==> config.mk <==
export PLATFORM = ihp-sg13g2
export DESIGN_NAME = mac_serial_seq
export DESIGN_NICKNAME = d
export VERILOG_FILES = /design/src/rtl/mac_serial_seq.sv
export SDC_FILE = /design/constraint.sdc
export NUM_CORES = 1
export LEC_CHECK = 0
export ABC_AREA = 1
export BUFFER_PORTS_ARGS = -buffer_cell sg13g2_buf_2
export CAP_MARGIN = 30
export CORE_UTILIZATION = 41
export CTS_CLUSTER_DIAMETER = 30
export DETAILED_ROUTE_END_ITERATION = 10
export PLACE_DENSITY_LB_ADDON = 0.15
export SETUP_SLACK_MARGIN = 0.1
export SLEW_MARGIN = 5
export SYNTH_ARGS = -nofsm -noshare
export SYNTH_HDL_FRONTEND = slang
export SYNTH_SLANG_ARGS = --single-unit
==> constraint.sdc <==
create_clock -name clk -period 4.1 [get_ports clk]
set_clock_uncertainty 0.15 [all_clocks]
set_input_delay 0.205 -clock clk [delete_from_list [all_inputs] [get_ports clk]]
set_output_delay 0.205 -clock clk [all_outputs]
set_load 0.02 [all_outputs]
==> src/rtl/mac_serial_seq.sv <==
// Multi-lane bit-serial weight MAC with an integrated operand sequencer.
// Each operand carries LANES weight/activation pairs. Weights are consumed
// N_WIDTH bits per cycle, LSB chunk first, and the chunk at the top of the
// active width is signed. Lane products are summed into one dot-product
// accumulator over acc_len operands, and the group result is presented on a
// valid/ready output.
// Optional build macro MAC_SERIAL_SAT_EN: the accumulator saturates and stays
// clamped until the group is consumed. When it is undefined the accumulator
// wraps in two's complement.
//
// state | meaning
// IDLE  | waiting for an operand; in_ready=1
// SER   | serialising weight chunks; in_ready=1 only on a non-final last digit
// OUT   | group result on z, out_valid=1, waiting for out_ready
module mac_serial_seq #(
    parameter int W_WIDTH        = 8,
    parameter int A_WIDTH        = 8,
    parameter int N_WIDTH        = 2,
    parameter int PLUS_WIDTH     = 4,
    parameter int LANES          = 4,
    parameter int CONFIG_W_WIDTH = 2,
    parameter int ACC_LEN_WIDTH  = 8
) (
    input  logic                        clk,
    input  logic                        rst,
    input  logic [CONFIG_W_WIDTH-1:0]   config_w,
    input  logic [ACC_LEN_WIDTH-1:0]    acc_len,
    input  logic                        in_valid,
    output logic                        in_ready,
    input  logic [LANES*W_WIDTH-1:0]    w,
    input  logic [LANES*A_WIDTH-1:0]    a,
    output logic                        out_valid,
    input  logic                        out_ready,
    output logic [W_WIDTH+A_WIDTH+PLUS_WIDTH+$clog2(LANES)-1:0] z
);

    localparam int Z_WIDTH = W_WIDTH + A_WIDTH + PLUS_WIDTH + $clog2(LANES);
    localparam int K_MAX   = W_WIDTH / N_WIDTH;
    localparam int DIG_W   = $clog2(K_MAX + 1);

    localparam logic [1:0] IDLE = 2'd0;
    localparam logic [1:0] SER  = 2'd1;
    localparam logic [1:0] OUT  = 2'd2;

    logic [1:0]                state;
    logic [DIG_W-1:0]          digit;
    logic [ACC_LEN_WIDTH-1:0]  op_cnt;
    logic [ACC_LEN_WIDTH-1:0]  len_m1_q;
    logic [CONFIG_W_WIDTH-1:0] cfg_q;
    logic                      run_q;
    logic [W_WIDTH-1:0]        w_sh   [LANES];
    logic signed [Z_WIDTH-1:0] a_sc   [LANES];
    logic signed [Z_WIDTH-1:0] part   [LANES];
    logic signed [Z_WIDTH-1:0] acc;

    logic                      first_op, last_dig, last_op, accept;
    logic [DIG_W-1:0]          k_last;
    int                        load_shift;
    logic [W_WIDTH-1:0]        w_load    [LANES];
    logic signed [Z_WIDTH-1:0] part_next [LANES];
    logic signed [Z_WIDTH-1:0] total;
    logic signed [Z_WIDTH-1:0] acc_next;

    function automatic int active_width(input logic [CONFIG_W_WIDTH-1:0] c);
        int aw;
        aw = W_WIDTH >> c;
        if (aw < N_WIDTH) aw = N_WIDTH;
        return aw;
    endfunction

    // Sequencer decode: digit/operand terminal counts and handshake signals.
    // run_q keeps in_ready low until the first clock after reset release.
    always_comb begin
        k_last     = DIG_W'(active_width(cfg_q) / N_WIDTH - 1);
        last_dig   = (state == SER) && (digit == k_last);
        last_op    = (op_cnt == len_m1_q);
        first_op   = (state == IDLE) && (op_cnt == '0);
        in_ready   = run_q && ((state == IDLE) || (last_dig && !last_op));
        accept     = in_valid && in_ready;
        out_valid  = (state == OUT);
        load_shift = W_WIDTH - active_width(first_op ? config_w : cfg_q);
    end

    // Lane datapath: align the active weight bits to the LSB on load, and add
    // this cycle's chunk times the pre-shifted activation to each partial.
    always_comb begin
        logic [N_WIDTH-1:0]        chunk;
        logic signed [Z_WIDTH-1:0] dig;
        total = '0;
        for (int i = 0; i < LANES; i++) begin
            w_load[i]    = w[i*W_WIDTH +: W_WIDTH] >> load_shift;
            chunk        = w_sh[i][N_WIDTH-1:0];
            dig          = {{(Z_WIDTH-N_WIDTH){last_dig & chunk[N_WIDTH-1]}}, chunk};
            part_next[i] = part[i] + dig * a_sc[i];
            total        = total + part_next[i];
        end
    end

`ifdef MAC_SERIAL_SAT_EN
    logic                      sat_q;
    logic                      sat_next;
    logic signed [Z_WIDTH:0]   acc_wide;

    // Saturating accumulate; once clamped the value is frozen for the group.
    always_comb begin
        acc_wide = {acc[Z_WIDTH-1], acc} + {total[Z_WIDTH-1], total};
        acc_next = acc_wide[Z_WIDTH-1:0];
        sat_next = sat_q;
        if (sat_q) begin
            acc_next = acc;
        end else if (acc_wide[Z_WIDTH] != acc_wide[Z_WIDTH-1]) begin
            sat_next = 1'b1;
            acc_next = acc_wide[Z_WIDTH] ? {1'b1, {(Z_WIDTH-1){1'b0}}}
                                         : {1'b0, {(Z_WIDTH-1){1'b1}}};
        end
    end

    // Sticky saturation flag, cleared when the group result is consumed.
    always_ff @(posedge clk or negedge rst) begin
        if (!rst)                                     sat_q <= 1'b0;
        else if (state == OUT && out_ready)           sat_q <= 1'b0;
        else if (last_dig)                            sat_q <= sat_next;
    end
`else
    // Wrapping accumulate.
    always_comb begin
        acc_next = acc + total;
    end
`endif

    // Main sequencer and datapath registers.
    always_ff @(posedge clk or negedge rst) begin
        if (!rst) begin
            state    <= IDLE;
            digit    <= '0;
            op_cnt   <= '0;
            len_m1_q <= '0;
            cfg_q    <= '0;
            acc      <= '0;
            z        <= '0;
            run_q    <= 1'b0;
            for (int i = 0; i < LANES; i++) begin
                w_sh[i] <= '0;
                a_sc[i] <= '0;
                part[i] <= '0;
            end
        end else begin
            run_q <= 1'b1;
            case (state)
                IDLE: ;
                SER: begin
                    digit <= digit + DIG_W'(1);
                    for (int i = 0; i < LANES; i++) begin
                        w_sh[i] <= w_sh[i] >> N_WIDTH;
                        a_sc[i] <= a_sc[i] <<< N_WIDTH;
                        part[i] <= part_next[i];
                    end
                    if (last_dig) begin
                        acc <= acc_next;
                        if (last_op) begin
                            z     <= acc_next;
                            state <= OUT;
                        end else begin
                            op_cnt <= op_cnt + ACC_LEN_WIDTH'(1);
                            state  <= IDLE;
                        end
                    end
                end
                OUT: begin
                    if (out_ready) begin
                        acc    <= '0;
                        op_cnt <= '0;
                        state  <= IDLE;
                    end
                end
                default: state <= IDLE;
            endcase
            // An accepted operand overrides the SER bookkeeping above.
            if (accept) begin
                state <= SER;
                digit <= '0;
                for (int i = 0; i < LANES; i++) begin
                    w_sh[i] <= w_load[i];
                    a_sc[i] <= {{(Z_WIDTH-A_WIDTH){1'b0}}, a[i*A_WIDTH +: A_WIDTH]};
                    part[i] <= '0;
                end
                if (first_op) begin
                    cfg_q    <= config_w;
                    len_m1_q <= (acc_len == '0) ? '0 : acc_len - ACC_LEN_WIDTH'(1);
                end
            end
        end
    end

endmodule
==> flow_summary_export.csv, run 1 <==
group,metric,value,unit
outcome,status,"complete, but fails checks",
outcome,violations,"max-fanout violations, negative setup slack",
sta,drv_fanout,1,
floorplan,die_y,369.8,microns
floorplan,die-width,369.8,microns
global_route,grt_pass1_vias,27570,
sta,hold_viol,0,
finish,area_growth,37.87,%
sta,min_period_over_period,1.232,
place,place.gp.congestion,0.5040,
clock_tree,insertion_delay,0.34,ns
synthesis,synthFlopType,"dfrbpq_1",
clock_tree,h-tree-depth,4,
drt,wl_per_cell,19.96,microns
worst_setup_path,path_class,"reg2reg",
global_route,grt_pass1_wl,168.8,mm
sta,max_slew_margin,0.7959,
floorplan,fp-row-count,88,
hold_path,hold_path.class,"in2reg",
clock_tree,cts-buffers-inserted,110,
sta,setup_viol,29,
drt,drtIter0Drc,1227,
synthesis,mappedNetlistArea,45950,sq um
synthesis,syn_area_per_cell,11.80,sq um
sta,fin_ws,-0.9522,ns
sta,slew_violations,0,
drt,wl_metal4,3.049,mm
worst_setup_path,endpoint_kind,"flip-flop",
worst_setup_path,worstPathArrival,5.11,ns
global_route,grt_overflow,0,
finish,drive_gt1_frac,0.1165,
clock_tree,clk_pin_slew,0.02,ns
global_route,grt.total_usage,0.1012,
finish,finalNetCount,5387,
synthesis,synthCells,3895,
place,dp_cells,4961,
finish,antenna_cells,0,
sta,period_needed,5.052,ns
synthesis,yosys_warnings,1,
synthesis,ys_ff_latch,276,
floorplan,taps,0,
worst_setup_path,critPathSlowestCell,"xor2_1",
synthesis,synth.distinct_cells,32,
place,port_buffers,101,
worst_setup_path,cp-start-kind,"flip-flop",
floorplan,io_pins,102,
global_route,antenna_found_initial,0,
drt,drc,0,
drt,dr.pass1.iters,5,
drt,ant_nets,0,
finish,layout.cells.non_filler,5374,
worst_setup_path,cp_top_family,"buffers and inverters",
clock_tree,clockBufferDepth,3,
clock_tree,numClockSinks,276,
worst_setup_path,cp.required,4.16,ns
sta,rsz0062_at_grt,"yes",
sta,tightestPinTransition,0.5116,ns
drt,wl_metal2,57.82,mm
clock_tree,cts_tree,"done",
flow_run,cap_violations,0,
floorplan,core,111100,sq um
global_route,grt_max_degree,17,
synthesis,yosysSeqAreaShare,0.2943,
drt,vias_per_cell,5.239,
drt,route.metal3.wl,46.37,mm
clock_tree,root_buffer,"buf_16",
floorplan,start_util,0.4135,
floorplan,dieArea,136700,sq um
worst_setup_path,timing.critical_path.buf_inv,30,
worst_setup_path,path_max_fanout,7,
synthesis,synth_nets,3973,
drt,drt_wl_total,107.2,mm
sta,fmaxAchievable,197.9,MHz
place,dp_hpwl,85.47,mm
worst_setup_path,crit_top_cell,"buf_1",
worst_setup_path,slowest_delay,0.22,ns
drt,vias,28160,
==> path summary, 6_finish.rpt <==
kind	slack, ns	endpoint	startpoint	cells after the start
max in group asynchronous	2.69	len_m1_q[3]	rst	5
setup / recovery	-0.95	part[16]	state[0]	54
hold reg to reg	0.14	w_sh[28]	w_sh[28]	2
min in group asynchronous	0.28	part[18]	rst	2
setup reg to reg	-0.95	part[16]	state[0]	54
hold / removal	0.06	cfg_q[0]	config_w[0]	4
==> cell usage after synthesis (3+ instances only) <==
cell,instances,area share
inv_2,4,0.00063
o21ai_1,312,0.062
nand2_2,60,0.014
nand4_1,12,0.0028
buf_2,9,0.0018
nand3_1,433,0.085
nor3_1,4,0.00079
buf_1,189,0.030
a21oi_1,205,0.040
buf_4,4,0.0013
xnor2_1,305,0.096
nand2b_1,48,0.0095
a221oi_1,8,0.0025
or2_1,7,0.0014
and2_1,83,0.016
nand3b_1,7,0.0019
dfrbpq_1,276,0.29
inv_1,457,0.054
nand2_1,831,0.13
xor2_1,178,0.056
nor2_1,118,0.019
nor2b_1,220,0.043
nor2b_2,5,0.0014
nor4_1,3,0.00071
a22oi_1,35,0.0083
nor2_2,3,0.00071
a21o_1,67,0.019
a21oi_2,4,0.0013
buf_8,5,0.0026
==> stage by stage <==
step           setup slack (ns)  setup TNS (ns)    util  instance area, sq um  hold slack (ns)
3_5_place_dp            -0.7223          -11.48  0.4871                 54130           0.1318
4_1_cts                 -0.6253          -10.03  0.5577                 61980         0.002447
6_report                -0.9522          -15.48  0.5700                 63340          0.05727
5_1_grt                  -1.334          -28.97  0.5700                 63340         0.007012
2_1_floorplan           -0.1485         -0.8250       -                 45980           0.1123
3_3_place_gp            -0.6396          -9.475  0.4871                 54130           0.1274
==> flip-flops by register name, indices dropped and copies added, names as in the netlist <==
name,cells
w_sh,32
z,22
run_q,1
cfg_q,2
a_sc,88
op_cnt,8
acc,22
digit,3
len_m1_q,8
state,2
part,88
==> routing by layer <==
layer   vias to the layer above  GRT usage  share of wire
Metal1                    15490          -              -
Metal2                    12230     0.2451           0.54
Metal3                      434     0.1649           0.43
Metal4                        0   0.002091          0.028
Metal5                        -          0              0
==> cell usage in the layout, fill, tap and decap left out, drive strengths merged, types with 3 or more instances in the layout <==
master	count
and2	83
xnor2	305
a21o	67
o21ai	312
a22oi	35
xor2	178
nand2b	48
dlygate4sd3	76
buf	1564
nand2	891
a21oi	209
nand3b	7
nor2	121
dfrbpq	276
nor2b	225
inv	508
nor4	3
a221oi	8
nand3	433
nand4	12
nor3	4
or2	7
==> logic make-up after synthesis <==
| family | count (synthesis) | share of synthesized area |
|---|---|---|
| multiplexers | 1 | 0.0003949 |
| AND/OR/NAND/NOR | 1834 | 0.3287 |
| XOR/XNOR | 483 | 0.1526 |
| flip-flops | 276 | 0.2943 |
| buffers and inverters | 669 | 0.09122 |
| other | 1 | 0.0001580 |
| AO/OA/AOI/OAI | 631 | 0.1327 |
==> cell type report <==
type / count / area [sq um]
tie cells: 1 / 7.258
clock inverters: 47 / 330.2
multi-input cells: 2949 / 28840
repair buffers: 1510 / 12500
inverters: 461 / 2547
fillers: 6536 / 47780
clock buffers: 130 / 5592
flip-flops and latches: 276 / 13520
==> worst min-delay path, delay by kind of cell <==
kind / cells / cell delay [ns]
AOI/OAI and AO/OA: 1 / 0.07
and+or+nand+nor: 2 / 0.17
buffers and inverters: 1 / 0.06
==> what timing repair did <==
action,CTS,global route
resized for setup,64,145
pin swaps,71,181
hold buffers,76,0
setup endpoints to repair,30,54
endpoints found under the hold margin,73,0
setup buffers,55,105
Power of run 1 is not shown: default switching activity piles up to over one toggle a cycle in this logic, so the estimate is an artifact.
==> inputs of run 2 (changes only) <==
--- a/config.mk
+++ b/config.mk
@@ -11,6 +11,7 @@
 export CORE_UTILIZATION = 41
 export CTS_CLUSTER_DIAMETER = 30
 export DETAILED_ROUTE_END_ITERATION = 10
+export GPL_TIMING_DRIVEN = 0
 export PLACE_DENSITY_LB_ADDON = 0.15
 export SETUP_SLACK_MARGIN = 0.1
 export SLEW_MARGIN = 5
==> flow_summary_export.csv, run 2 (synthesized netlist as in run 1, its figures left out) <==
group,metric,value,unit
finish,layout_common_cells,"701 x nand2_1, 624 x buf_1, 479 x inv_1",
clock_tree,root_buffer,"buf_16",
worst_setup_path,path_class,"reg2reg",
worst_setup_path,path_max_fanout,7,
worst_setup_path,r2r_setup_slack,-1.23,ns
clock_tree,insertion_delay,0.37,ns
sta,rsz0062_at_grt,"yes",
sta,fmaxAchievable,187.5,MHz
drt,drtIter0Drc,1504,
floorplan,dieArea,136700,sq um
finish,final_common_cell,"nand2_1",
finish,area_growth,31.21,%
outcome,status,"complete, but fails checks",
clock_tree,clockBufferDepth,3,
sta,min_period_over_period,1.301,
sta,fin_ws,-1.233,ns
drt,vias,27490,
worst_setup_path,worstPathArrival,5.38,ns
sta,period_needed,5.333,ns
global_route,grt_pass1_vias,26460,
clock_tree,cts_tree,"done",
finish,final_util,0.5425,
clock_tree,clk_pin_slew,0.02,ns
floorplan,die-width,369.8,microns
clock_tree,numClockSinks,276,
worst_setup_path,endpoint_kind,"flip-flop",
place,place.gp.congestion,0.4976,
sta,hold_viol,0,
floorplan,start_util,0.4135,
drt,drc,0,
finish,finalNetCount,4854,
sta,setup_viol,39,
finish,multi_input_area,28950,sq um
drt,dr.pass1.iters,7,
clock_tree,cts-buffers-inserted,126,
sta,drv_fanout,1,
drt,drt_wl_total,121.5,mm
worst_setup_path,cp-start-kind,"flip-flop",
floorplan,io_pins,102,
finish,nFillCells,6585,
drt,ant_nets,0,
clock_tree,h-tree-depth,4,
flow_run,cap_violations,0,
global_route,grt.total_usage,0.1137,
sta,tightestPinTransition,0.5507,ns
drt,wl_per_cell,25.06,microns
worst_setup_path,slowest_delay,0.20,ns
floorplan,die_y,369.8,microns
worst_setup_path,crit_top_cell,"buf_1",
global_route,grt_overflow,0,
finish,antenna_cells,0,
floorplan,fp-row-count,88,
place,dp_cells,4137,
global_route,antenna_found_initial,2,
finish,top_regs,"a_sc (88), part (88), w_sh (32)",
place,port_buffers,100,
worst_setup_path,critPathSlowestCell,"xor2_1",
floorplan,core,111100,sq um
finish,layout.cells.non_filler,4848,
hold_path,hold_path.class,"reg2reg",
outcome,violations,"max-fanout violations, negative setup slack",
floorplan,taps,0,
global_route,grt_pass1_wl,180.2,mm
worst_setup_path,cp.required,4.15,ns
sta,slew_violations,0,
place,dp_hpwl,94.82,mm
global_route,grt_max_degree,17,
finish,ff_latch_area,13520,sq um
sta,max_slew_margin,0.7804,
finish,drive_gt1_frac,0.1442,
drt,vias_per_cell,5.670,
## run 2: cell count changes in the layout (fill, tap and decap cells not counted), sizes merged
cell	delta
inv	+23
dlygate4sd3	+4
buf	-553
## run 2: critical path: cells and delay by family, from the launching register on
kind / cells / cell delay [ns]
simple gates: 10 / 0.72
flops: 1 / 0.18
buf+inv: 45 / 3.13
compound gates: 3 / 0.26
xor+xnor: 4 / 0.69
## run 2: layout make-up
type / instances / area share
clock buffer: 130 / 0.09745
multi-input combinational: 2949 / 0.4802
sequential: 276 / 0.2243
timing repair buffer: 753 / 0.1186
clock inverter: 70 / 0.007163
tie: 1 / 0.0001204
buffer: 208 / 0.02928
inverter: 461 / 0.04277
## run 2: per-layer routing
| metal | vias up | track usage | routed length (microns) |
|---|---|---|---|
| Metal3 | 672 | 0.1853 | 53840 |
| Metal2 | 12360 | 0.2770 | 62510 |
| Metal5 | - | 0.0003239 | 89 |
| Metal1 | 14450 | - | - |
| Metal4 | 2 | 0.0005843 | 5041 |
## run 2: worst paths after layout
path / start / cells past startpoint / end
min in group asynchronous: rst / 3 / part[64]
max in group asynchronous: rst / 5 / part[6]
min reg2reg: digit[2] / 1 / digit[2]
max reg2reg: state[0] / 62 / part[49]
max: state[0] / 62 / part[49]
min: digit[2] / 1 / digit[2]
## run 2: stage by stage
| step | worst slack [ns] | TNS [ns] | hold slack (ns) | area (sq um) |
|---|---|---|---|---|
| 2_1_floorplan | -0.1485 | -0.8250 | 0.1123 | 45980 |
| 5_1_grt | -1.769 | -53.40 | 0.03186 | 60290 |
| 4_1_cts | -0.9385 | -19.58 | 0.008287 | 58970 |
| 3_5_place_dp | -1.661 | -83.37 | 0.1321 | 47910 |
| 3_3_place_gp | -1.060 | -80.64 | 0.1280 | 46880 |
| 6_report | -1.233 | -27.09 | 0.1366 | 60290 |
## run 2: repair_timing
action	in CTS	in global routing
endpoints found under the setup margin	232	217
pin swaps	181	149
cloned	0	0
hold buffers	77	3
resized for setup	160	179
hold endpoints to repair	73	3
setup buffers	340	91
Power of run 2 is left out for the same reason.
==> inputs of run 3 (changes only) <==
--- a/config.mk
+++ b/config.mk
@@ -8,7 +8,7 @@
 export ABC_AREA = 1
 export BUFFER_PORTS_ARGS = -buffer_cell sg13g2_buf_2
 export CAP_MARGIN = 30
-export CORE_UTILIZATION = 41
+export CORE_UTILIZATION = 58
 export CTS_CLUSTER_DIAMETER = 30
 export DETAILED_ROUTE_END_ITERATION = 10
 export GPL_TIMING_DRIVEN = 0
==> flow_summary_export.csv, run 3 (synthesized netlist as in run 1, its figures left out) <==
group,metric,value,unit
sta,drv_fanout,1,
worst_setup_path,endpoint_kind,"flip-flop",
drt,wl_per_cell,26.32,microns
worst_setup_path,reg2reg_to,"z[14]",
place,dp_hpwl,87.84,mm
global_route,grt_overflow,0,
clock_tree,root_buffer,"buf_16",
floorplan,die_y,316.5,microns
finish,top_regs,"a_sc (88), part (88), w_sh (32)",
finish,drive_gt1_frac,0.1519,
global_route,grt_pass1_vias,27730,
finish,layout_common_cells,"719 x buf_1, 692 x nand2_1, 458 x inv_1",
floorplan,fp-row-count,74,
sta,period_needed,5.605,ns
floorplan,dieArea,100100,sq um
drt,drtIter0Drc,2473,
clock_tree,cts-buffers-inserted,103,
hold_path,holdPathStages,3,
sta,hold_viol,0,
sta,rsz0062_at_grt,"yes",
sta,max_slew_margin,0.7992,
worst_setup_path,crit_top_cell,"buf_1",
worst_setup_path,r2r-start,"state[0]",
worst_setup_path,cp.required,4.15,ns
finish,ff_latch_area,13520,sq um
place,port_buffers,100,
outcome,status,"complete, but fails checks",
worst_setup_path,cp-start-kind,"flip-flop",
global_route,grt_max_degree,17,
worst_setup_path,critPathSlowestCell,"xor2_1",
sta,slew_violations,0,
clock_tree,clockBufferDepth,3,
finish,multi_input_area,29000,sq um
flow_run,cap_violations,0,
clock_tree,numClockSinks,276,
global_route,grt_pass1_wl,186.4,mm
hold_path,hold_path.class,"in2reg",
worst_setup_path,r2r_setup_slack,-1.50,ns
finish,antenna_cells,0,
floorplan,taps,0,
place,dp_cells,4138,
global_route,grt.total_usage,0.1608,
floorplan,die-width,316.5,microns
floorplan,start_util,0.5850,
finish,final_common_cell,"buf_1",
drt,dr.pass1.iters,5,
sta,tightestPinTransition,0.5034,ns
finish,layout.cells.non_filler,4958,
hold_path,min_to,"w_sh[8]",
floorplan,core,78550,sq um
finish,final_util,0.7765,
drt,drt_wl_total,130.5,mm
place,place.gp.congestion,0.5257,
hold_path,worstHoldStart,"w[16]",
worst_setup_path,path_class,"reg2reg",
clock_tree,clk_pin_slew,0.02,ns
clock_tree,h-tree-depth,4,
drt,vias,30380,
drt,vias_per_cell,6.128,
floorplan,io_pins,102,
finish,area_growth,32.74,%
sta,holdWs,0.05734,ns
sta,setup_viol,50,
sta,fmaxAchievable,178.4,MHz
sta,fin_ws,-1.505,ns
worst_setup_path,rr_worst_depth,54,
sta,min_period_over_period,1.367,
drt,ant_nets,0,
worst_setup_path,path_max_fanout,8,
finish,finalNetCount,4967,
finish,nFillCells,3218,
clock_tree,cts_tree,"done",
outcome,violations,"max-fanout violations, negative setup slack",
global_route,antenna_found_initial,0,
worst_setup_path,worstPathArrival,5.66,ns
drt,drc,0,
clock_tree,insertion_delay,0.34,ns
worst_setup_path,slowest_delay,0.20,ns
[run 3: changes by cell type in the layout (fill, tap and decap cells not counted), moves of 5 or more]
| cell | change |
|---|---|
| buf_1 | +95 |
| nand2_1 | -9 |
| inv_1 | -21 |
| inv_2 | -12 |
| nand2_2 | +9 |
| buf_2 | +54 |
| buf_8 | +7 |
| dlygate4sd3_1 | -5 |
| buf_16 | -9 |
[run 3: repair_timing]
item	4_1_cts	5_1_grt
endpoints found under the hold margin	72	0
setup buffers	455	116
pin swaps	224	146
resized for setup	218	168
setup endpoints to repair	224	219
hold buffers	75	0
[run 3: stage by stage]
step	instance area, sq um	setup WS [ns]	setup TNS, ns
after detailed placement	47920	-1.440	-68.44
after floorplan	45980	-0.1485	-0.8250
after global placement	46880	-1.065	-22.94
final	60990	-1.505	-47.41
after CTS	59460	-0.8933	-22.94
after global routing	60990	-1.877	-65.75
[run 3: metal layers]
layer   global-route usage  wire length, microns
Metal2              0.3788                 59370
Metal3              0.2443                 52580
Metal4             0.03478                 17800
Metal5            0.001039                   749
[run 3: how the worst max path moves through the flow]
stage	startpoint	to	cells past startpoint
after global placement	state[0]	acc[19]	46
after CTS	state[0]	acc[21]	54
final	state[0]	z[14]	54
after detailed placement	state[0]	acc[19]	40
after global routing	state[0]	z[14]	55
after floorplan	state[0]	z[21]	55
[run 3: area by class of cell]
type / count / share of cell area
clock buffers: 133 / 0.09214
tie cells: 1 / 0.0001190
inverters: 461 / 0.04213
flip-flops and latches: 276 / 0.2217
clock inverters: 41 / 0.004641
plain buffers: 208 / 0.03029
multi-input cells: 2949 / 0.4755
repair buffers: 889 / 0.1334
[run 3: worst max-delay path: cells and delay by family (launching register included)]
| kind | cells | cell delay [ns] |
|---|---|---|
| flops | 1 | 0.18 |
| xor+xnor | 6 | 1.01 |
| simple gates | 26 | 2.50 |
| buf+inv | 20 | 1.52 |
| compound gates | 2 | 0.11 |
Power of run 3 is left out for the same reason.
